`src/rtl/axi_ss_bridge_if.sv`:
```
// AXI4 slave port plus ss_req/ss_gnt peripheral bus seen by axi_ss_bridge.
// slave = bridge view, master = AXI master and peripheral side.
interface axi_ss_bridge_if #(
    parameter int ADDR_W = 32
);
    logic [ADDR_W-1:0] S_AXI_AWADDR;
    logic [7:0]        S_AXI_AWLEN;
    logic [2:0]        S_AXI_AWSIZE;
    logic              S_AXI_AWVALID;
    logic              S_AXI_AWREADY;
    logic [31:0]       S_AXI_WDATA;
    logic [3:0]        S_AXI_WSTRB;
    logic              S_AXI_WLAST;
    logic              S_AXI_WVALID;
    logic              S_AXI_WREADY;
    logic [1:0]        S_AXI_BRESP;
    logic              S_AXI_BVALID;
    logic              S_AXI_BREADY;
    logic [ADDR_W-1:0] S_AXI_ARADDR;
    logic [7:0]        S_AXI_ARLEN;
    logic [2:0]        S_AXI_ARSIZE;
    logic              S_AXI_ARVALID;
    logic              S_AXI_ARREADY;
    logic [31:0]       S_AXI_RDATA;
    logic [1:0]        S_AXI_RRESP;
    logic              S_AXI_RLAST;
    logic              S_AXI_RVALID;
    logic              S_AXI_RREADY;
    logic              ss_req;
    logic              ss_we;
    logic [3:0]        ss_be;
    logic [ADDR_W-1:0] ss_addr;
    logic [31:0]       ss_wdata;
    logic              ss_gnt;
    logic              ss_rvalid;
    logic [31:0]       ss_rdata;
    logic              ss_err;

    modport slave (
        input  S_AXI_AWADDR, S_AXI_AWLEN, S_AXI_AWSIZE, S_AXI_AWVALID,
        output S_AXI_AWREADY,
        input  S_AXI_WDATA, S_AXI_WSTRB, S_AXI_WLAST, S_AXI_WVALID,
        output S_AXI_WREADY,
        output S_AXI_BRESP, S_AXI_BVALID,
        input  S_AXI_BREADY,
        input  S_AXI_ARADDR, S_AXI_ARLEN, S_AXI_ARSIZE, S_AXI_ARVALID,
        output S_AXI_ARREADY,
        output S_AXI_RDATA, S_AXI_RRESP, S_AXI_RLAST, S_AXI_RVALID,
        input  S_AXI_RREADY,
        output ss_req, ss_we, ss_be, ss_addr, ss_wdata,
        input  ss_gnt, ss_rvalid, ss_rdata, ss_err
    );

    modport master (
        output S_AXI_AWADDR, S_AXI_AWLEN, S_AXI_AWSIZE, S_AXI_AWVALID,
        input  S_AXI_AWREADY,
        output S_AXI_WDATA, S_AXI_WSTRB, S_AXI_WLAST, S_AXI_WVALID,
        input  S_AXI_WREADY,
        input  S_AXI_BRESP, S_AXI_BVALID,
        output S_AXI_BREADY,
        output S_AXI_ARADDR, S_AXI_ARLEN, S_AXI_ARSIZE, S_AXI_ARVALID,
        input  S_AXI_ARREADY,
        input  S_AXI_RDATA, S_AXI_RRESP, S_AXI_RLAST, S_AXI_RVALID,
        output S_AXI_RREADY,
        input  ss_req, ss_we, ss_be, ss_addr, ss_wdata,
        output ss_gnt, ss_rvalid, ss_rdata, ss_err
    );
endinterface

```
`src/rtl/axi_ss_bridge.sv`:
```
// Single-outstanding AXI4 slave to ss_req/ss_gnt/ss_rvalid bridge with timeout.
// Latency: >=1 ss_req cycle after capture; BREADY/RREADY stall the response state.
module axi_ss_bridge #(
    parameter int ADDR_W  = 32,
    parameter int TIMEOUT = 256
) (
    input  logic                 clk,
    input  logic                 reset,
    axi_ss_bridge_if.slave       bus
);
    typedef enum logic [3:0] {
        IDLE, WR_CAP, WR_DRAIN, WR_REQ, WR_WAIT, WR_RESP,
        RD_CAP, RD_REQ, RD_WAIT, RD_RESP
    } state_t;

    localparam logic [1:0] OKAY   = 2'b00;
    localparam logic [1:0] SLVERR = 2'b10;

    state_t            state;
    logic              aw_got, w_got, prio_wr, stale;
    logic [ADDR_W-1:0] addr_q;
    logic [7:0]        len_q;
    logic [2:0]        size_q;
    logic [31:0]       wdata_q, rdata_q, cnt;
    logic [3:0]        strb_q;
    logic              wlast_q;
    logic [1:0]        resp_q;
    logic [8:0]        beats;

    logic       aw_hs, w_hs, aw_now, w_now, wr_ok, wlast_n, tmo_hit, rsp_vld;
    logic [7:0] len_n;
    logic [2:0] size_n;
    logic [1:0] ss_resp;

    // Either AW or W may be the one completing the capture, so merge live and stored fields.
    assign aw_hs   = (state == WR_CAP) && !aw_got && bus.S_AXI_AWVALID;
    assign w_hs    = (state == WR_CAP) && !w_got && bus.S_AXI_WVALID;
    assign aw_now  = aw_got | aw_hs;
    assign w_now   = w_got | w_hs;
    assign len_n   = aw_got ? len_q : bus.S_AXI_AWLEN;
    assign size_n  = aw_got ? size_q : bus.S_AXI_AWSIZE;
    assign wlast_n = w_got ? wlast_q : bus.S_AXI_WLAST;
    assign wr_ok   = (len_n == 8'd0) && (size_n <= 3'd2);
    assign tmo_hit = (TIMEOUT != 0) && (cnt >= 32'(TIMEOUT - 1));
    assign rsp_vld = bus.ss_rvalid && !stale;
    assign ss_resp = bus.ss_err ? SLVERR : OKAY;

    assign bus.S_AXI_AWREADY = (state == WR_CAP) && !aw_got;
    assign bus.S_AXI_WREADY  = ((state == WR_CAP) && !w_got) || (state == WR_DRAIN);
    assign bus.S_AXI_ARREADY = (state == RD_CAP);
    assign bus.S_AXI_BVALID  = (state == WR_RESP);
    assign bus.S_AXI_BRESP   = (state == WR_RESP) ? resp_q : OKAY;
    assign bus.S_AXI_RVALID  = (state == RD_RESP);
    assign bus.S_AXI_RRESP   = (state == RD_RESP) ? resp_q : OKAY;
    assign bus.S_AXI_RDATA   = (state == RD_RESP) ? rdata_q : 32'd0;
    assign bus.S_AXI_RLAST   = (state == RD_RESP) && (beats == 9'd1);
    assign bus.ss_req        = (state == WR_REQ) || (state == RD_REQ);
    assign bus.ss_we         = (state == WR_REQ);
    assign bus.ss_be         = (state == WR_REQ) ? strb_q : ((state == RD_REQ) ? 4'hF : 4'h0);
    assign bus.ss_addr       = bus.ss_req ? addr_q : '0;
    assign bus.ss_wdata      = (state == WR_REQ) ? wdata_q : 32'd0;

    always_ff @(posedge clk) begin
        if (reset) begin
            state   <= IDLE;
            aw_got  <= 1'b0;
            w_got   <= 1'b0;
            prio_wr <= 1'b1;
            stale   <= 1'b0;
            addr_q  <= '0;
            len_q   <= 8'd0;
            size_q  <= 3'd0;
            wdata_q <= 32'd0;
            rdata_q <= 32'd0;
            strb_q  <= 4'd0;
            wlast_q <= 1'b0;
            resp_q  <= OKAY;
            beats   <= 9'd0;
            cnt     <= 32'd0;
        end else begin
            // A response owed to an abandoned access is swallowed exactly once.
            if (bus.ss_rvalid) stale <= 1'b0;
            case (state)
                IDLE: begin
                    aw_got <= 1'b0;
                    w_got  <= 1'b0;
                    resp_q <= OKAY;
                    if (bus.S_AXI_AWVALID && (!bus.S_AXI_ARVALID || prio_wr)) state <= WR_CAP;
                    else if (bus.S_AXI_ARVALID) state <= RD_CAP;
                end
                WR_CAP: begin
                    if (aw_hs) begin
                        aw_got <= 1'b1;
                        addr_q <= bus.S_AXI_AWADDR;
                        len_q  <= bus.S_AXI_AWLEN;
                        size_q <= bus.S_AXI_AWSIZE;
                    end
                    if (w_hs) begin
                        w_got   <= 1'b1;
                        wdata_q <= bus.S_AXI_WDATA;
                        strb_q  <= bus.S_AXI_WSTRB;
                        wlast_q <= bus.S_AXI_WLAST;
                    end
                    if (aw_now && w_now) begin
                        if (wr_ok) begin
                            state <= WR_REQ;
                            cnt   <= 32'd0;
                        end else if (wlast_n || (len_n == 8'd0)) begin
                            state  <= WR_RESP;
                            resp_q <= SLVERR;
                        end else begin
                            state <= WR_DRAIN;
                        end
                    end
                end
                WR_DRAIN: begin
                    if (bus.S_AXI_WVALID && bus.S_AXI_WLAST) begin
                        state  <= WR_RESP;
                        resp_q <= SLVERR;
                    end
                end
                WR_REQ: begin
                    cnt <= cnt + 32'd1;
                    if (bus.ss_gnt && rsp_vld) begin
                        state  <= WR_RESP;
                        resp_q <= ss_resp;
                    end else if (bus.ss_gnt) begin
                        state <= WR_WAIT;
                    end else if (tmo_hit) begin
                        state  <= WR_RESP;
                        resp_q <= SLVERR;
                    end
                end
                WR_WAIT: begin
                    cnt <= cnt + 32'd1;
                    if (rsp_vld) begin
                        state  <= WR_RESP;
                        resp_q <= ss_resp;
                    end else if (tmo_hit) begin
                        state  <= WR_RESP;
                        resp_q <= SLVERR;
                        stale  <= 1'b1;
                    end
                end
                WR_RESP: begin
                    if (bus.S_AXI_BREADY) begin
                        state   <= IDLE;
                        prio_wr <= 1'b0;
                    end
                end
                RD_CAP: begin
                    if (bus.S_AXI_ARVALID) begin
                        addr_q <= bus.S_AXI_ARADDR;
                        beats  <= {1'b0, bus.S_AXI_ARLEN} + 9'd1;
                        if ((bus.S_AXI_ARLEN == 8'd0) && (bus.S_AXI_ARSIZE <= 3'd2)) begin
                            state <= RD_REQ;
                            cnt   <= 32'd0;
                        end else begin
                            state   <= RD_RESP;
                            resp_q  <= SLVERR;
                            rdata_q <= 32'd0;
                        end
                    end
                end
                RD_REQ: begin
                    cnt <= cnt + 32'd1;
                    if (bus.ss_gnt && rsp_vld) begin
                        state   <= RD_RESP;
                        resp_q  <= ss_resp;
                        rdata_q <= bus.ss_rdata;
                    end else if (bus.ss_gnt) begin
                        state <= RD_WAIT;
                    end else if (tmo_hit) begin
                        state   <= RD_RESP;
                        resp_q  <= SLVERR;
                        rdata_q <= 32'd0;
                    end
                end
                RD_WAIT: begin
                    cnt <= cnt + 32'd1;
                    if (rsp_vld) begin
                        state   <= RD_RESP;
                        resp_q  <= ss_resp;
                        rdata_q <= bus.ss_rdata;
                    end else if (tmo_hit) begin
                        state   <= RD_RESP;
                        resp_q  <= SLVERR;
                        rdata_q <= 32'd0;
                        stale   <= 1'b1;
                    end
                end
                RD_RESP: begin
                    if (bus.S_AXI_RREADY) begin
                        beats <= beats - 9'd1;
                        if (beats == 9'd1) begin
                            state   <= IDLE;
                            prio_wr <= 1'b1;
                        end
                    end
                end
                default: state <= IDLE;
            endcase
        end
    end
endmodule
```
`src/flat_wrapper.sv`:
```
// flat-port wrapper written by rule: the top's interface ports become plain ports
module axi_ss_bridge_flat 
#(
    parameter int ADDR_W  = 32,
    parameter int TIMEOUT = 256
)
  (clk, reset, bus_S_AXI_AWADDR, bus_S_AXI_AWLEN, bus_S_AXI_AWSIZE, bus_S_AXI_AWVALID, bus_S_AXI_AWREADY, bus_S_AXI_WDATA, bus_S_AXI_WSTRB, bus_S_AXI_WLAST, bus_S_AXI_WVALID, bus_S_AXI_WREADY, bus_S_AXI_BRESP, bus_S_AXI_BVALID, bus_S_AXI_BREADY, bus_S_AXI_ARADDR, bus_S_AXI_ARLEN, bus_S_AXI_ARSIZE, bus_S_AXI_ARVALID, bus_S_AXI_ARREADY, bus_S_AXI_RDATA, bus_S_AXI_RRESP, bus_S_AXI_RLAST, bus_S_AXI_RVALID, bus_S_AXI_RREADY, bus_ss_req, bus_ss_we, bus_ss_be, bus_ss_addr, bus_ss_wdata, bus_ss_gnt, bus_ss_rvalid, bus_ss_rdata, bus_ss_err);
  axi_ss_bridge_if #(.ADDR_W(ADDR_W)) bus_i ();
  input  logic clk;
  input  logic reset;
  input wire logic [$bits(bus_i.S_AXI_AWADDR)-1:0] bus_S_AXI_AWADDR;
  input wire logic [$bits(bus_i.S_AXI_AWLEN)-1:0] bus_S_AXI_AWLEN;
  input wire logic [$bits(bus_i.S_AXI_AWSIZE)-1:0] bus_S_AXI_AWSIZE;
  input wire logic [$bits(bus_i.S_AXI_AWVALID)-1:0] bus_S_AXI_AWVALID;
  output wire logic [$bits(bus_i.S_AXI_AWREADY)-1:0] bus_S_AXI_AWREADY;
  input wire logic [$bits(bus_i.S_AXI_WDATA)-1:0] bus_S_AXI_WDATA;
  input wire logic [$bits(bus_i.S_AXI_WSTRB)-1:0] bus_S_AXI_WSTRB;
  input wire logic [$bits(bus_i.S_AXI_WLAST)-1:0] bus_S_AXI_WLAST;
  input wire logic [$bits(bus_i.S_AXI_WVALID)-1:0] bus_S_AXI_WVALID;
  output wire logic [$bits(bus_i.S_AXI_WREADY)-1:0] bus_S_AXI_WREADY;
  output wire logic [$bits(bus_i.S_AXI_BRESP)-1:0] bus_S_AXI_BRESP;
  output wire logic [$bits(bus_i.S_AXI_BVALID)-1:0] bus_S_AXI_BVALID;
  input wire logic [$bits(bus_i.S_AXI_BREADY)-1:0] bus_S_AXI_BREADY;
  input wire logic [$bits(bus_i.S_AXI_ARADDR)-1:0] bus_S_AXI_ARADDR;
  input wire logic [$bits(bus_i.S_AXI_ARLEN)-1:0] bus_S_AXI_ARLEN;
  input wire logic [$bits(bus_i.S_AXI_ARSIZE)-1:0] bus_S_AXI_ARSIZE;
  input wire logic [$bits(bus_i.S_AXI_ARVALID)-1:0] bus_S_AXI_ARVALID;
  output wire logic [$bits(bus_i.S_AXI_ARREADY)-1:0] bus_S_AXI_ARREADY;
  output wire logic [$bits(bus_i.S_AXI_RDATA)-1:0] bus_S_AXI_RDATA;
  output wire logic [$bits(bus_i.S_AXI_RRESP)-1:0] bus_S_AXI_RRESP;
  output wire logic [$bits(bus_i.S_AXI_RLAST)-1:0] bus_S_AXI_RLAST;
  output wire logic [$bits(bus_i.S_AXI_RVALID)-1:0] bus_S_AXI_RVALID;
  input wire logic [$bits(bus_i.S_AXI_RREADY)-1:0] bus_S_AXI_RREADY;
  output wire logic [$bits(bus_i.ss_req)-1:0] bus_ss_req;
  output wire logic [$bits(bus_i.ss_we)-1:0] bus_ss_we;
  output wire logic [$bits(bus_i.ss_be)-1:0] bus_ss_be;
  output wire logic [$bits(bus_i.ss_addr)-1:0] bus_ss_addr;
  output wire logic [$bits(bus_i.ss_wdata)-1:0] bus_ss_wdata;
  input wire logic [$bits(bus_i.ss_gnt)-1:0] bus_ss_gnt;
  input wire logic [$bits(bus_i.ss_rvalid)-1:0] bus_ss_rvalid;
  input wire logic [$bits(bus_i.ss_rdata)-1:0] bus_ss_rdata;
  input wire logic [$bits(bus_i.ss_err)-1:0] bus_ss_err;
  assign bus_i.S_AXI_AWADDR = bus_S_AXI_AWADDR;
  assign bus_i.S_AXI_AWLEN = bus_S_AXI_AWLEN;
  assign bus_i.S_AXI_AWSIZE = bus_S_AXI_AWSIZE;
  assign bus_i.S_AXI_AWVALID = bus_S_AXI_AWVALID;
  assign bus_S_AXI_AWREADY = bus_i.S_AXI_AWREADY;
  assign bus_i.S_AXI_WDATA = bus_S_AXI_WDATA;
  assign bus_i.S_AXI_WSTRB = bus_S_AXI_WSTRB;
  assign bus_i.S_AXI_WLAST = bus_S_AXI_WLAST;
  assign bus_i.S_AXI_WVALID = bus_S_AXI_WVALID;
  assign bus_S_AXI_WREADY = bus_i.S_AXI_WREADY;
  assign bus_S_AXI_BRESP = bus_i.S_AXI_BRESP;
  assign bus_S_AXI_BVALID = bus_i.S_AXI_BVALID;
  assign bus_i.S_AXI_BREADY = bus_S_AXI_BREADY;
  assign bus_i.S_AXI_ARADDR = bus_S_AXI_ARADDR;
  assign bus_i.S_AXI_ARLEN = bus_S_AXI_ARLEN;
  assign bus_i.S_AXI_ARSIZE = bus_S_AXI_ARSIZE;
  assign bus_i.S_AXI_ARVALID = bus_S_AXI_ARVALID;
  assign bus_S_AXI_ARREADY = bus_i.S_AXI_ARREADY;
  assign bus_S_AXI_RDATA = bus_i.S_AXI_RDATA;
  assign bus_S_AXI_RRESP = bus_i.S_AXI_RRESP;
  assign bus_S_AXI_RLAST = bus_i.S_AXI_RLAST;
  assign bus_S_AXI_RVALID = bus_i.S_AXI_RVALID;
  assign bus_i.S_AXI_RREADY = bus_S_AXI_RREADY;
  assign bus_ss_req = bus_i.ss_req;
  assign bus_ss_we = bus_i.ss_we;
  assign bus_ss_be = bus_i.ss_be;
  assign bus_ss_addr = bus_i.ss_addr;
  assign bus_ss_wdata = bus_i.ss_wdata;
  assign bus_i.ss_gnt = bus_ss_gnt;
  assign bus_i.ss_rvalid = bus_ss_rvalid;
  assign bus_i.ss_rdata = bus_ss_rdata;
  assign bus_i.ss_err = bus_ss_err;
  axi_ss_bridge #(.ADDR_W(ADDR_W), .TIMEOUT(TIMEOUT)) u_core (.clk(clk), .reset(reset), .bus(bus_i));
endmodule
```
`config.mk`:
```
export PLATFORM = ihp-sg13g2
export DESIGN_NAME = axi_ss_bridge_flat
export DESIGN_NICKNAME = d
export VERILOG_FILES = /design/src/rtl/axi_ss_bridge_if.sv /design/src/rtl/axi_ss_bridge.sv /design/src/flat_wrapper.sv
export SDC_FILE = /design/constraint.sdc
export NUM_CORES = 1
export LEC_CHECK = 0
export BUFFER_PORTS_ARGS = -buffer_cell sg13g2_buf_1
export CAP_MARGIN = 0
export CORE_MARGIN = 18
export CORE_UTILIZATION = 49
export CTS_CLUSTER_DIAMETER = 80
export CTS_CLUSTER_SIZE = 5
export DETAILED_ROUTE_END_ITERATION = 16
export GPL_ROUTABILITY_DRIVEN = 1
export HOLD_SLACK_MARGIN = 0.15
export PLACE_DENSITY_LB_ADDON = 0.3
export SLEW_MARGIN = 0
export SYNTH_ARGS = -nofsm -noshare
export SYNTH_HDL_FRONTEND = slang
export SYNTH_SLANG_ARGS = --single-unit
```
`constraint.sdc`:
```
create_clock -name clk -period 1.42 [get_ports clk]
set_input_delay 0.284 -clock clk [delete_from_list [all_inputs] [get_ports clk]]
set_output_delay 0.284 -clock clk [all_outputs]
set_load 0.005 [all_outputs]
```
Yosys cells after proc, flatten, opt, wreduce, memory -nomap -nowiden --
Cells that the tools add are included.
Storage, ports and cells: register bits 163, latch bits 0, RAM bits 0, memory bits (read-only) 0, input port bits 165, output and inout bits 112, memories 0
Operators by class: add/subtract/negate cells 3, $mul 0, divide/modulo/power cells 0, $lt $le $gt $ge 3, eq/ne operators 26, shift operators 0, mux-type cells 72, bitwise gates (word level) 2, reduce and logical (&&, ||, !) cells 44
Operators by type and width (count):
- 32-bit 2-to-1 mux | 15
- 32-bit one-hot mux with 3 select lines | 2
- 4-bit 2-to-1 mux | 20
- 32-bit one-hot mux with 2 select lines | 1
- 4-bit one-hot mux with 10 select lines | 1
- 32-bit by 1-bit adder with 32-bit output, second input constant | 1
- 32-bit by 8-bit >= comparator with 1-bit output, second input constant | 1
- 2-bit 2-to-1 mux | 13
- 9-bit 2-to-1 mux | 2
- 9-bit one-hot mux with 2 select lines | 1
- 4-bit by 3-bit == test with 1-bit output, second input constant | 4
- 8-bit zero test | 2
- 2-bit by 1-bit != test with 1-bit output, second input constant | 7
- 1-bit logical AND | 12
- 2-bit != test, second input constant | 6
- 2-bit one-hot mux with 6 select lines | 1
- 1-bit 2-to-1 mux | 10
- 8-bit by 1-bit adder with 9-bit output, second input constant | 1
- 9-bit by 1-bit == test with 1-bit output, second input constant | 1
- 9-bit by 1-bit subtractor with 9-bit output, second input constant | 1
- 4-bit by 2-bit == test with 1-bit output, second input constant | 2
- 4-bit == test, second input constant | 2
- 8-bit 2-to-1 mux | 1
- 2-bit AND reduction | 4
- 20 further kinds | 39

Logic depth before layout (Yosys ltp) --
Gate-level depths: netlist of the first run.
word-level depth 7, gate-level depth with buffers 11, mapped depth without buffers 7

Worst setup path after synthesis of the first run --
OpenSTA, ideal clock, no wires.
path type reg-to-reg, from reg u_core.cnt[0], to reg u_core.rdata_q[10], library setup time 0.132 ns, data arrival time 1.280 ns, setup slack 0.008 ns, stages on the path, launching flop included 12, path buffers 5, period minus slack after synthesis 1.412 ns, path through dfrbpq_1 > buf_8 > and4_1 > buf_4 > and4_2 > buf_8 > nor3_2 > a221oi_1 > buf_4 > buf_8 > nand2b_1 > a21oi_2
Between the ends: cells in the longest elaborated chain, start to end 5, elaborated cells on any way between the ends 6, classes of those cells 1 x order compare; 5 x mux
RTL lines:
- from (decl) | RTL line axi_ss_bridge.sv:24 | logic [31:0] wdata_q, rdata_q, cnt;
- from (signal assigned) | RTL line axi_ss_bridge.sv:123 | cnt <= cnt + 32'd1;
- from (signal assigned) | RTL line axi_ss_bridge.sv:135 | cnt <= cnt + 32'd1;
- from (signal assigned) | RTL line axi_ss_bridge.sv:166 | cnt <= cnt + 32'd1;
- 32-bit by 8-bit >= comparator with 1-bit output (*) | RTL line axi_ss_bridge.sv:44 | assign tmo_hit = (TIMEOUT != 0) && (cnt >= 32'(TIMEOUT - 1));
- 32-bit 2-to-1 mux (*)
- 32-bit 2-to-1 mux (2 in a row)
- 32-bit one-hot mux with 3 select lines (*)
- to (signal assigned) | RTL line axi_ss_bridge.sv:170 | rdata_q <= bus.ss_rdata;
- to (signal assigned) | RTL line axi_ss_bridge.sv:184 | rdata_q <= bus.ss_rdata;
- to (decl) | RTL line axi_ss_bridge.sv:24
Mark *: on every way between the ends. The rest lies on a longest branch, timed or not. The select of a mux whose other input is x is not followed. A chain may end at the register's enable or synchronous reset.

Final worst setup path of the first run --
from reg u_core.state[1], to out bus_S_AXI_WREADY
Between the ends: cells in the longest elaborated chain, start to end 3, elaborated cells on any way between the ends 4, classes of those cells 2 x eq/ne; 2 x reduce/logical
RTL lines:
- from (decl) | RTL line axi_ss_bridge.sv:19 | state_t state;
- from (signal assigned) | RTL line axi_ss_bridge.sv:65 | state <= IDLE;
- from (signal assigned) | RTL line axi_ss_bridge.sv:88 | if (bus.S_AXI_AWVALID && (!bus.S_AXI_ARVALID || prio_wr)) state <= WR_CAP;
- from (signal assigned) | RTL line axi_ss_bridge.sv:89 | else if (bus.S_AXI_ARVALID) state <= RD_CAP;
- 4-bit by 1-bit == test with 1-bit output | RTL line axi_ss_bridge.sv:49 | assign bus.S_AXI_WREADY = ((state == WR_CAP) && !w_got) || (state == WR_DRAIN);
- 1-bit logical AND | RTL line axi_ss_bridge.sv:49
- 1-bit logical OR (*) | RTL line axi_ss_bridge.sv:49
- to (decl) | RTL line flat_wrapper.sv:20 | output wire logic [$bits(bus_i.S_AXI_WREADY)-1:0] bus_S_AXI_WREADY;
Mark *: on every way between the ends. The rest lies on a longest branch, timed or not.

==> impl_metrics.csv, run 1 <==
group,metric,value,unit
outcome,status,"complete, but fails checks",
outcome,violations,"fanout limit, setup timing",
timing,slew_headroom,0.901,
setup_path,cp_cell_sequence,"buf_1 -> nand2b_2 -> buf_1 -> buf_8 -> buf_8 -> nor2_1 -> nor2_1 -> nor2_1 -> buf_2",
yosys,synthDominantCellAreaShare,0.454,
floorplanning,die_h,226,microns
finish,area_growth,51.3,%
setup_path,worstSetupPathType,"flop to output port",
placement,numPortBuffers,276,
timing,final_hold_viol_count,0,
finish,nFillCells,1380,
yosys,synth_most_common_cell,"nand2_1",
setup_path,crit_family,"buffers and inverters",
floorplanning,die_w,226,microns
timing,rsz0062_at_grt,"true",
yosys,synth_seq_cells,163,
yosys,yosys.area.top_type,"dfrbpq_1",
placement,dp_hpwl,33500,microns
routing,wl_metal2,27100,microns
placement,dpl_cell_area,21700,sq um
power_and_ir_drop,leakage,0.776,uW
setup_path,worstPathRequired,1.14,ns
timing,setup_viol,228,
power_and_ir_drop,ir_worst_vdd,13.0,mV
timing,drv_fanout,1,
routing,drc_errors,0,
timing,hold_ws,0.199,ns
hold_path,min_to,"u_core.addr_q[24]",
finish,fin_util,0.760,
cts,cts_tree,"built",
cts,numCtsBuffers,49,
cts,cts_root_buf,"buf_8",
timing,clock.fmax,614,MHz
setup_path,r2r-end,"u_core.addr_q[12]",
finish,design_area,26600,sq um
timing,period_share,1.15,
routing,first_iter_violations,949,
finish,nets,2082,
setup_path,critPathMaxFanout,4,
yosys,synth_cells,1178,
floorplanning,pin_count,277,
floorplanning,dieArea,50900,sq um
setup_path,critPathMaxStageDelay,0.20,ns
yosys,yosys_warnings,1,
yosys,syn_avg_cell_area,14.9,sq um
global_routing,gr-total-overflow,0,
hold_path,hp-start,"bus_S_AXI_ARADDR[24]",
routing,drt-wirelength-per-cell,27.5,microns
hold_path,min_path_cells,4,
cts,ctsHtreeMaxLevel,5,
power_and_ir_drop,power_density,623,nW/um^2
yosys,ys_top_cells_by_count,"nand2_1 (174), dfrbpq_1 (163), and2_1 (112)",
routing,wl,52800,microns
cts,cts_buffer_depth,3,
timing,finClkSkew,0.0101,ns
yosys,ys.flop_type,"dfrbpq_1",
setup_path,cpMostUsedCell,"nor2_1",
global_routing,grt_start_max_net_pins,17,
yosys,synth_cell_types,38,
setup_path,critPathLaunchType,"flop",
timing,tightestPinTransition,0.249,ns
yosys,ys_seq_area_frac,0.454,
setup_path,crit_buf_inv,5,
setup_path,reg2reg_setup_slack,-0.15,ns
hold_path,worstHoldPathType,"input port to flop",
cts,path_clk_slew,0.03,ns
timing,finalMaxSlewViolations,0,
yosys,synth.top_cells.by_area,"dfrbpq_1 (45%), nand2_1 (7.2%), and2_1 (5.8%), a21oi_1 (5.3%), mux2_1 (4.2%)",
routing,wl_metal4,5370,microns
global_routing,antenna_found_initial,0,
global_routing,grt_pass1_vias,10800,
routing,num_vias,11300,
setup_path,cp.arrival,1.35,ns
floorplanning,n_tap_cell,0,
global_routing,grt_usage,0.124,
cts,worstSkewPairLatency,0.37,ns
flow_run,drv_cap,0,
floorplanning,start_util,0.503,
setup_path,worstRegToRegCells,12,
setup_path,rr_startpoint,"u_core.state[1]",
routing,final_antenna_net_count,0,
floorplanning,core,35000,sq um
routing,viasPerCell,5.88,
yosys,netlist_area,17600,sq um
setup_path,cp-end-kind,"output port",
routing,firstDrtPassIters,5,
timing,period_minus_slack,1.63,ns
finish,diodes,0,
floorplanning,row_count,49,
placement,routabilityCongestion,0.588,
routing,wl_metal3,20300,microns
cts,cts.sinks,163,
setup_path,crit_slowest_cell,"dfrbpq_2",
global_routing,grt_first_pass_wirelength,74700,microns
finish,layout-drive-gt1-share,0.214,
timing,fin_ws,-0.210,ns
power by group:
| group | internal [uW] | total (uW) | switching (uW) |
|---|---|---|---|
| Clock | 3350 | 4930 | 1580 |
| Combinational | 2320 | 4470 | 2160 |
| Sequential | 6970 | 7190 | 226 |
repair_timing:
action,CTS,global route
setup buffers,37,35
gates resized for setup,188,151
setup endpoints to repair,150,259
gates cloned,0,0
pin swaps,20,36
hold endpoints to repair,76,0
hold buffers,76,0
cells by family after synthesis:
family | Yosys count | share of synthesized area
XOR/XNOR | 9 | 0.00742
AND/OR/NAND/NOR | 608 | 0.297
multiplexers | 41 | 0.0423
AO/OA/AOI/OAI | 223 | 0.133
other | 1 | 0.000412
buffers and inverters | 133 | 0.0662
flip-flops | 163 | 0.454
tightest hold or removal path, stage by stage:
cell	delay [ns]
buf_1	0.05
mux2_1	0.12
nor2_2	0.05
nor3_1	0.03
routing by layer:
metal | track usage | share of wire | vias to the layer above
Metal3 | 0.178 | 0.38 | 697
Metal4 | 0.00981 | 0.10 | 20
Metal5 | 0 | 0.0021 | -
Metal2 | 0.326 | 0.51 | 5158
Metal1 | - | - | 5408
registers in the layout, summed over array words and instances, names as in the netlist, 3 cells and up:
name,cells
u_core.beats,9
u_core.cnt,32
u_core.state,4
u_core.rdata_q,32
u_core.strb_q,4
u_core.size_q,3
u_core.len_q,8
u_core.addr_q,32
u_core.wdata_q,32
final cells by class:
class	instances	area, sq um	area share
Tie cell	163	1180	0.0444
Sequential cell	163	7990	0.300
Inverter	31	176	0.00661
Multi-Input combinational cell	881	8900	0.334
Clock buffer	49	1500	0.0565
Timing Repair Buffer	628	6870	0.258
Clock inverter	3	16.3	0.000613
cells in the final DEF, fill, tap and decap left out, types with 67 or more instances in the layout:
cell           count
tiehi            163
buf_8             73
nor2_1            67
a21oi_1           89
dlygate4sd3_1     76
and2_1           109
nand2_1          155
dfrbpq_1         158
buf_1            333
buf_2            152
how the worst max path moves through the flow:
stage                         endpoint               start  depth (start not counted)  slack [ns]
floorplan           u_core.rdata_q[10]       u_core.cnt[0]                         11       0.008
global placement         u_core.cnt[0]  bus_S_AXI_AWLEN[2]                          9       -0.22
detailed placement       u_core.cnt[1]  bus_S_AXI_AWLEN[2]                          9       -0.25
CTS                     bus_ss_addr[1]     u_core.state[0]                          9       -0.17
global route          bus_S_AXI_WREADY     u_core.state[1]                          9       -0.29
finish                bus_S_AXI_WREADY     u_core.state[1]                          9       -0.21
through the flow:
step                      setup slack (ns)  TNS (ns)  instances  power, uW
after floorplan                    0.00823         0       1340       9310
after global placement              -0.225     -6.25       1730      10300
after detailed placement            -0.247     -7.92       1731      10400
after CTS                           -0.175    -13.90       1894      15800
after global routing                -0.290    -42.08       1918      17200
final                               -0.210    -25.62       1918      16600
Power figures use the tool's default switching activity.
==> run 2, diff against run 1 <==
- ABC_AREA: default -> 1
- CORE_UTILIZATION: 49 -> 50
- REMOVE_ABC_BUFFERS: default -> 1
==> impl_metrics.csv, run 2 <==
group,metric,value,unit
outcome,status,"complete, but fails checks",
outcome,violations,"fanout limit, setup timing",
yosys,synth_most_common_cell,"a21oi_1",
yosys,ys_top_cells_by_count,"a21oi_1 (187), nor2_1 (170), dfrbpq_1 (163)",
placement,numPortBuffers,276,
routing,drc_errors,0,
timing,finClkSkew,0.00733,ns
yosys,syn_avg_cell_area,13.3,sq um
setup_path,reg2reg_setup_slack,-0.37,ns
routing,firstDrtPassIters,5,
global_routing,grt_pass1_vias,12400,
hold_path,min_to,"u_core.addr_q[9]",
finish,area_growth,67.9,%
cts,worstSkewPairLatency,0.38,ns
setup_path,rr_startpoint,"u_core.state[3]",
finish,nFillCells,998,
hold_path,min_path_cells,4,
setup_path,critPathMaxFanout,7,
setup_path,cp-end-kind,"output port",
routing,wl,68500,microns
timing,period_minus_slack,1.83,ns
yosys,synth_cells,1344,
timing,fin_ws,-0.410,ns
setup_path,crit_slowest_cell,"dfrbpq_2",
timing,final_hold_viol_count,0,
power_and_ir_drop,leakage,0.652,uW
setup_path,cp.arrival,1.55,ns
hold_path,hp-start,"bus_S_AXI_AWADDR[9]",
global_routing,grt_start_max_net_pins,17,
timing,tns,-66.04,ns
timing,period_share,1.29,
power_and_ir_drop,power_density,662,nW/um^2
setup_path,worstRegToRegCells,15,
setup_path,r2r-end,"u_core.cnt[15]",
finish,nets,2365,
cts,cts_root_buf,"buf_8",
yosys,synth_cell_types,32,
routing,wl_metal4,10800,microns
timing,tightestPinTransition,0.302,ns
yosys,ys.flop_type,"dfrbpq_1",
floorplanning,start_util,0.511,
routing,drt-wirelength-per-cell,31.1,microns
setup_path,cp_cell_sequence,"inv_4 -> nor2_2 -> buf_2 -> inv_2 -> nor2_2 -> buf_2 -> inv_4 -> nor2_2 -> inv_2 -> buf_16 -> buf_16 -> nor2_2 -> buf_2",
yosys,netlist_area,17800,sq um
timing,drv_fanout,1,
routing,num_vias,14000,
global_routing,grt_usage,0.150,
setup_path,cpMostUsedCell,"nor2_2",
timing,clock.fmax,546,MHz
power_and_ir_drop,ir_worst_vdd,14.9,mV
floorplanning,die_h,225,microns
routing,wl_metal2,32100,microns
timing,rsz0062_at_grt,"true",
flow_run,drv_cap,0,
cts,path_clk_slew,0.03,ns
cts,cts.sinks,163,
cts,cts_tree,"built",
finish,final_cell_mix,"buf_1 (397), tiehi (163), o21ai_1 (157), dfrbpq_1 (155), a21oi_1 (153)",
setup_path,worstPathRequired,1.14,ns
floorplanning,core,34900,sq um
finish,fin_cells,2201,
floorplanning,n_tap_cell,0,
setup_path,critPathMaxStageDelay,0.20,ns
yosys,yosys_warnings,1,
global_routing,gr-total-overflow,0,
yosys,ys_seq_area_frac,0.447,
setup_path,critPathLaunchType,"flop",
floorplanning,pin_count,277,
floorplanning,die_w,225,microns
hold_path,worstHoldPathType,"input port to flop",
timing,slew_headroom,0.880,
cts,numCtsBuffers,49,
placement,routabilityCongestion,0.606,
global_routing,antenna_found_initial,0,
floorplanning,row_count,49,
yosys,yosys.area.top_type,"dfrbpq_1",
yosys,synth_seq_cells,163,
cts,cts_buffer_depth,3,
global_routing,grt_first_pass_wirelength,88300,microns
placement,dpl.cell_count,1990,
placement,dp_hpwl,37800,microns
routing,viasPerCell,6.34,
yosys,synth.top_cells.by_area,"dfrbpq_1 (45%), a21oi_1 (9.5%), o21ai_1 (8.0%), nor2_1 (6.9%), nand2_1 (5.2%)",
floorplanning,dieArea,50600,sq um
finish,layout-drive-gt1-share,0.264,
setup_path,worstSetupPathType,"flop to output port",
timing,finalMaxSlewViolations,0,
cts,ctsHtreeMaxLevel,5,
routing,final_antenna_net_count,0,
finish,final_common_cell,"buf_1",
timing,setup_viol,269,
routing,wl_metal3,25400,microns
routing,first_iter_violations,1403,
yosys,synthDominantCellAreaShare,0.447,
finish,diodes,0,
run 2: report_power, final:
| group | switching (uW) | internal [uW] | total [uW] |
|---|---|---|---|
| registers | 371 | 7560 | 7930 |
| logic | 3460 | 3440 | 6890 |
| clock network | 1670 | 3350 | 5020 |
| total | 5500 | 14300 | 19800 |
run 2: kinds of logic after synthesis:
logic type / after synthesis / synth area share
compound gates: 393 / 0.214
buf+inv: 254 / 0.0912
simple gates: 530 / 0.245
flops: 163 / 0.447
xor+xnor: 3 / 0.00244
other cells: 1 / 0.000407
run 2: critical path: cells and delay by family, from the launching register on:
kind | cells | cell delay [ns]
buf+inv | 9 | 0.66
simple gates | 4 | 0.30
flops | 1 | 0.20
run 2: worst max path at each step:
stage	from	to	slack (ns)	cells after the start
after floorplan	u_core.state[1]	u_core.addr_q[0]	-2.59	7
after global placement	u_core.state[1]	u_core.addr_q[6]	-0.29	12
after detailed placement	u_core.state[1]	u_core.addr_q[6]	-0.33	12
after CTS	u_core.state[1]	bus_ss_wdata[13]	-0.27	13
after global routing	u_core.state[1]	bus_ss_wdata[1]	-0.48	13
final	u_core.state[1]	bus_ss_wdata[4]	-0.41	13
run 2: layer usage:
layer / vias to the layer above / global-route usage / share of wire
Metal4: 34 / 0.0275 / 0.16
Metal1: 6160 / - / -
Metal2: 6388 / 0.393 / 0.47
Metal5: - / 0 / 0.0019
Metal3: 1379 / 0.203 / 0.37
run 2: through the flow:
step	hold WS (ns)	worst slack [ns]	cell area [sq um]	utilization	power (uW)
floorplan	0.264	-2.59	18200	-	10000
global placement	0.275	-0.292	23100	0.661	11600
detailed placement	0.276	-0.327	23100	0.661	11800
CTS	0.150	-0.272	27800	0.796	17900
global route	0.171	-0.482	30000	0.857	20400
finish	0.180	-0.410	30000	0.857	19800
run 2: timing repair:
action	CTS	global route
gates resized for setup	275	329
pin swaps	36	95
setup buffers	56	53
endpoints found under the setup margin	266	273
hold buffers	80	0
hold endpoints to repair	69	0
run 2: area by class of cell:
cell class / instances / area [sq um] / share of cell area
repair buffers: 742 / 9140 / 0.305
inverters: 155 / 918 / 0.0306
multi-input cells: 926 / 9200 / 0.307
clock buffers: 49 / 1500 / 0.0502
flip-flops and latches: 163 / 8000 / 0.267
tie cells: 163 / 1180 / 0.0395
clock inverters: 3 / 16.3 / 0.000545
==> run 3, diff against run 2 <==
- CELL_PAD_IN_SITES_DETAIL_PLACEMENT: default -> 0
- CELL_PAD_IN_SITES_GLOBAL_PLACEMENT: default -> 2
- CORE_UTILIZATION: 50 -> 30
- PLACE_DENSITY: default -> 0.87
- PLACE_DENSITY_LB_ADDON: 0.3 -> default
- RECOVER_POWER: default -> 50
==> impl_metrics.csv, run 3 (synthesized netlist as in run 2, its figures left out) <==
group,metric,value,unit
timing,clock.fmax,590,MHz
routing,num_vias,11900,
timing,slew_headroom,0.896,
floorplanning,start_util,0.303,
timing,setup_viol,256,
finish,design_area,30400,sq um
setup_path,cp.arrival,1.96,ns
routing,first_iter_violations,614,
setup_path,worstSetupPathType,"flop to flop",
routing,wl,53000,microns
timing,period_share,1.19,
setup_path,cpMostUsedCell,"buf_1",
timing,final_hold_viol_count,0,
cts,cts.sinks,163,
setup_path,cp_cell_sequence,"buf_2 -> nand2b_2 -> buf_1 -> buf_1 -> buf_1 -> buf_1 -> buf_1 -> buf_1 -> buf_1 -> buf_1 -> buf_1 -> buf_1 -> buf_1 -> buf_1 -> buf_1 -> buf_1 -> buf_1 -> nand2_1 -> nor3_2",
floorplanning,die_h,280,microns
timing,period_minus_slack,1.69,ns
placement,dp_hpwl,38600,microns
power_and_ir_drop,power_density,618,nW/um^2
routing,viasPerCell,5.17,
setup_path,crit_cells,19,
placement,routabilityCongestion,0.535,
flow_run,drv_cap,0,
global_routing,grt_start_max_net_pins,17,
routing,drt-wirelength-per-cell,23.1,microns
timing,fin_ws,-0.274,ns
finish,diodes,0,
finish,layout-drive-gt1-share,0.250,
floorplanning,pin_count,277,
floorplanning,dieArea,78300,sq um
cts,cts_root_buf,"buf_8",
floorplanning,row_count,64,
floorplanning,n_tap_cell,0,
power_and_ir_drop,leakage,2.00,uW
setup_path,crit_family,"buffers and inverters",
cts,worstSkewPairLatency,0.39,ns
timing,finClkSkew,0.0293,ns
cts,path_clk_slew,0.03,ns
finish,nets,2460,
setup_path,critPathLaunchType,"flop",
setup_path,worstPathRequired,1.69,ns
setup_path,crit_buf_inv,16,
global_routing,grt_first_pass_wirelength,77700,microns
setup_path,crit_slowest_cell,"dfrbpq_1",
timing,tightestPinTransition,0.260,ns
setup_path,critPathMaxStageDelay,0.18,ns
finish,final_common_cell,"buf_1",
routing,drc_errors,0,
finish,area_growth,70.3,%
global_routing,grt_usage,0.0841,
setup_path,worstRegToRegCells,19,
power_and_ir_drop,ir_worst_vdd,14.9,mV
finish,fin_cells,2296,
cts,numCtsBuffers,49,
finish,final_cell_mix,"buf_1 (467), tiehi (163), a21oi_1 (160), o21ai_1 (157), buf_2 (152)",
global_routing,antenna_found_initial,0,
timing,finalMaxSlewViolations,0,
floorplanning,die_w,280,microns
finish,fin_util,0.516,
placement,dp_slack,-0.274,ns
setup_path,cp-end-kind,"flop",
timing,drv_fanout,1,
global_routing,gr-total-overflow,0,
floorplanning,core,58900,sq um
hold_path,worstHoldPathType,"input port to flop",
placement,dpl.cell_count,2023,
timing,rsz0062_at_grt,"true",
hold_path,min_path_cells,4,
cts,cts_tree,"built",
routing,firstDrtPassIters,5,
outcome,status,"complete, but fails checks",
timing,tns,-32.00,ns
routing,final_antenna_net_count,0,
outcome,violations,"fanout limit, setup timing",
placement,dpl_cell_area,23400,sq um
cts,ctsHtreeMaxLevel,5,
setup_path,reg2reg_setup_slack,-0.27,ns
setup_path,critPathMaxFanout,3,
cts,cts_buffer_depth,3,
placement,numPortBuffers,276,
global_routing,grt_pass1_vias,11900,
==> run 3: final cells by class <==
cell class / count / area, sq um
clock inverters: 3 / 16.3
inverters: 155 / 896
repair buffers: 837 / 9620
fillers: 3464 / 28500
clock buffers: 49 / 1500
tie cells: 163 / 1180
multi-input cells: 926 / 9160
flip-flops and latches: 163 / 8010
==> run 3: repair_timing <==
item,in CTS,in global routing
endpoints found under the setup margin,233,230
setup buffers,70,56
endpoints found under the hold margin,68,17
hold buffers,93,17
resized for setup,266,277
pin swaps,55,66
==> run 3: per-layer routing <==
layer	wire length, microns	track usage	vias to the layer above
Metal3	22200	0.134	260
Metal5	0	0	-
Metal1	-	-	6336
Metal2	29100	0.208	5281
Metal4	1610	0.00138	0
==> run 3: metrics by stage <==
stage / total power (uW) / hold slack [ns]
floorplan: 10000 / 0.264
global placement: 11900 / 0.275
detailed placement: 11900 / 0.277
CTS: 17800 / 0.150
global route: 19700 / 0.142
finish: 18800 / 0.183
==> run 3: power by group <==
part | internal (uW) | total (uW) | switching [uW]
Combinational | 3070 | 5950 | 2880
Clock | 3350 | 4950 | 1600
Sequential | 7560 | 7880 | 317
==> run 3: tightest hold or removal path: cells and delay by family <==
kind	cells	cell delay, ns
buf+inv	1	0.05
compound gates	2	0.13
simple gates	1	0.07
==> run 3: path summary, 6_finish.rpt <==
kind / start / to
min reg2reg: u_core.len_q[4] / u_core.len_q[4]
max: u_core.cnt[12] / u_core.cnt[12]
max reg2reg: u_core.cnt[12] / u_core.cnt[12]
min: bus_S_AXI_AWADDR[24] / u_core.addr_q[24]
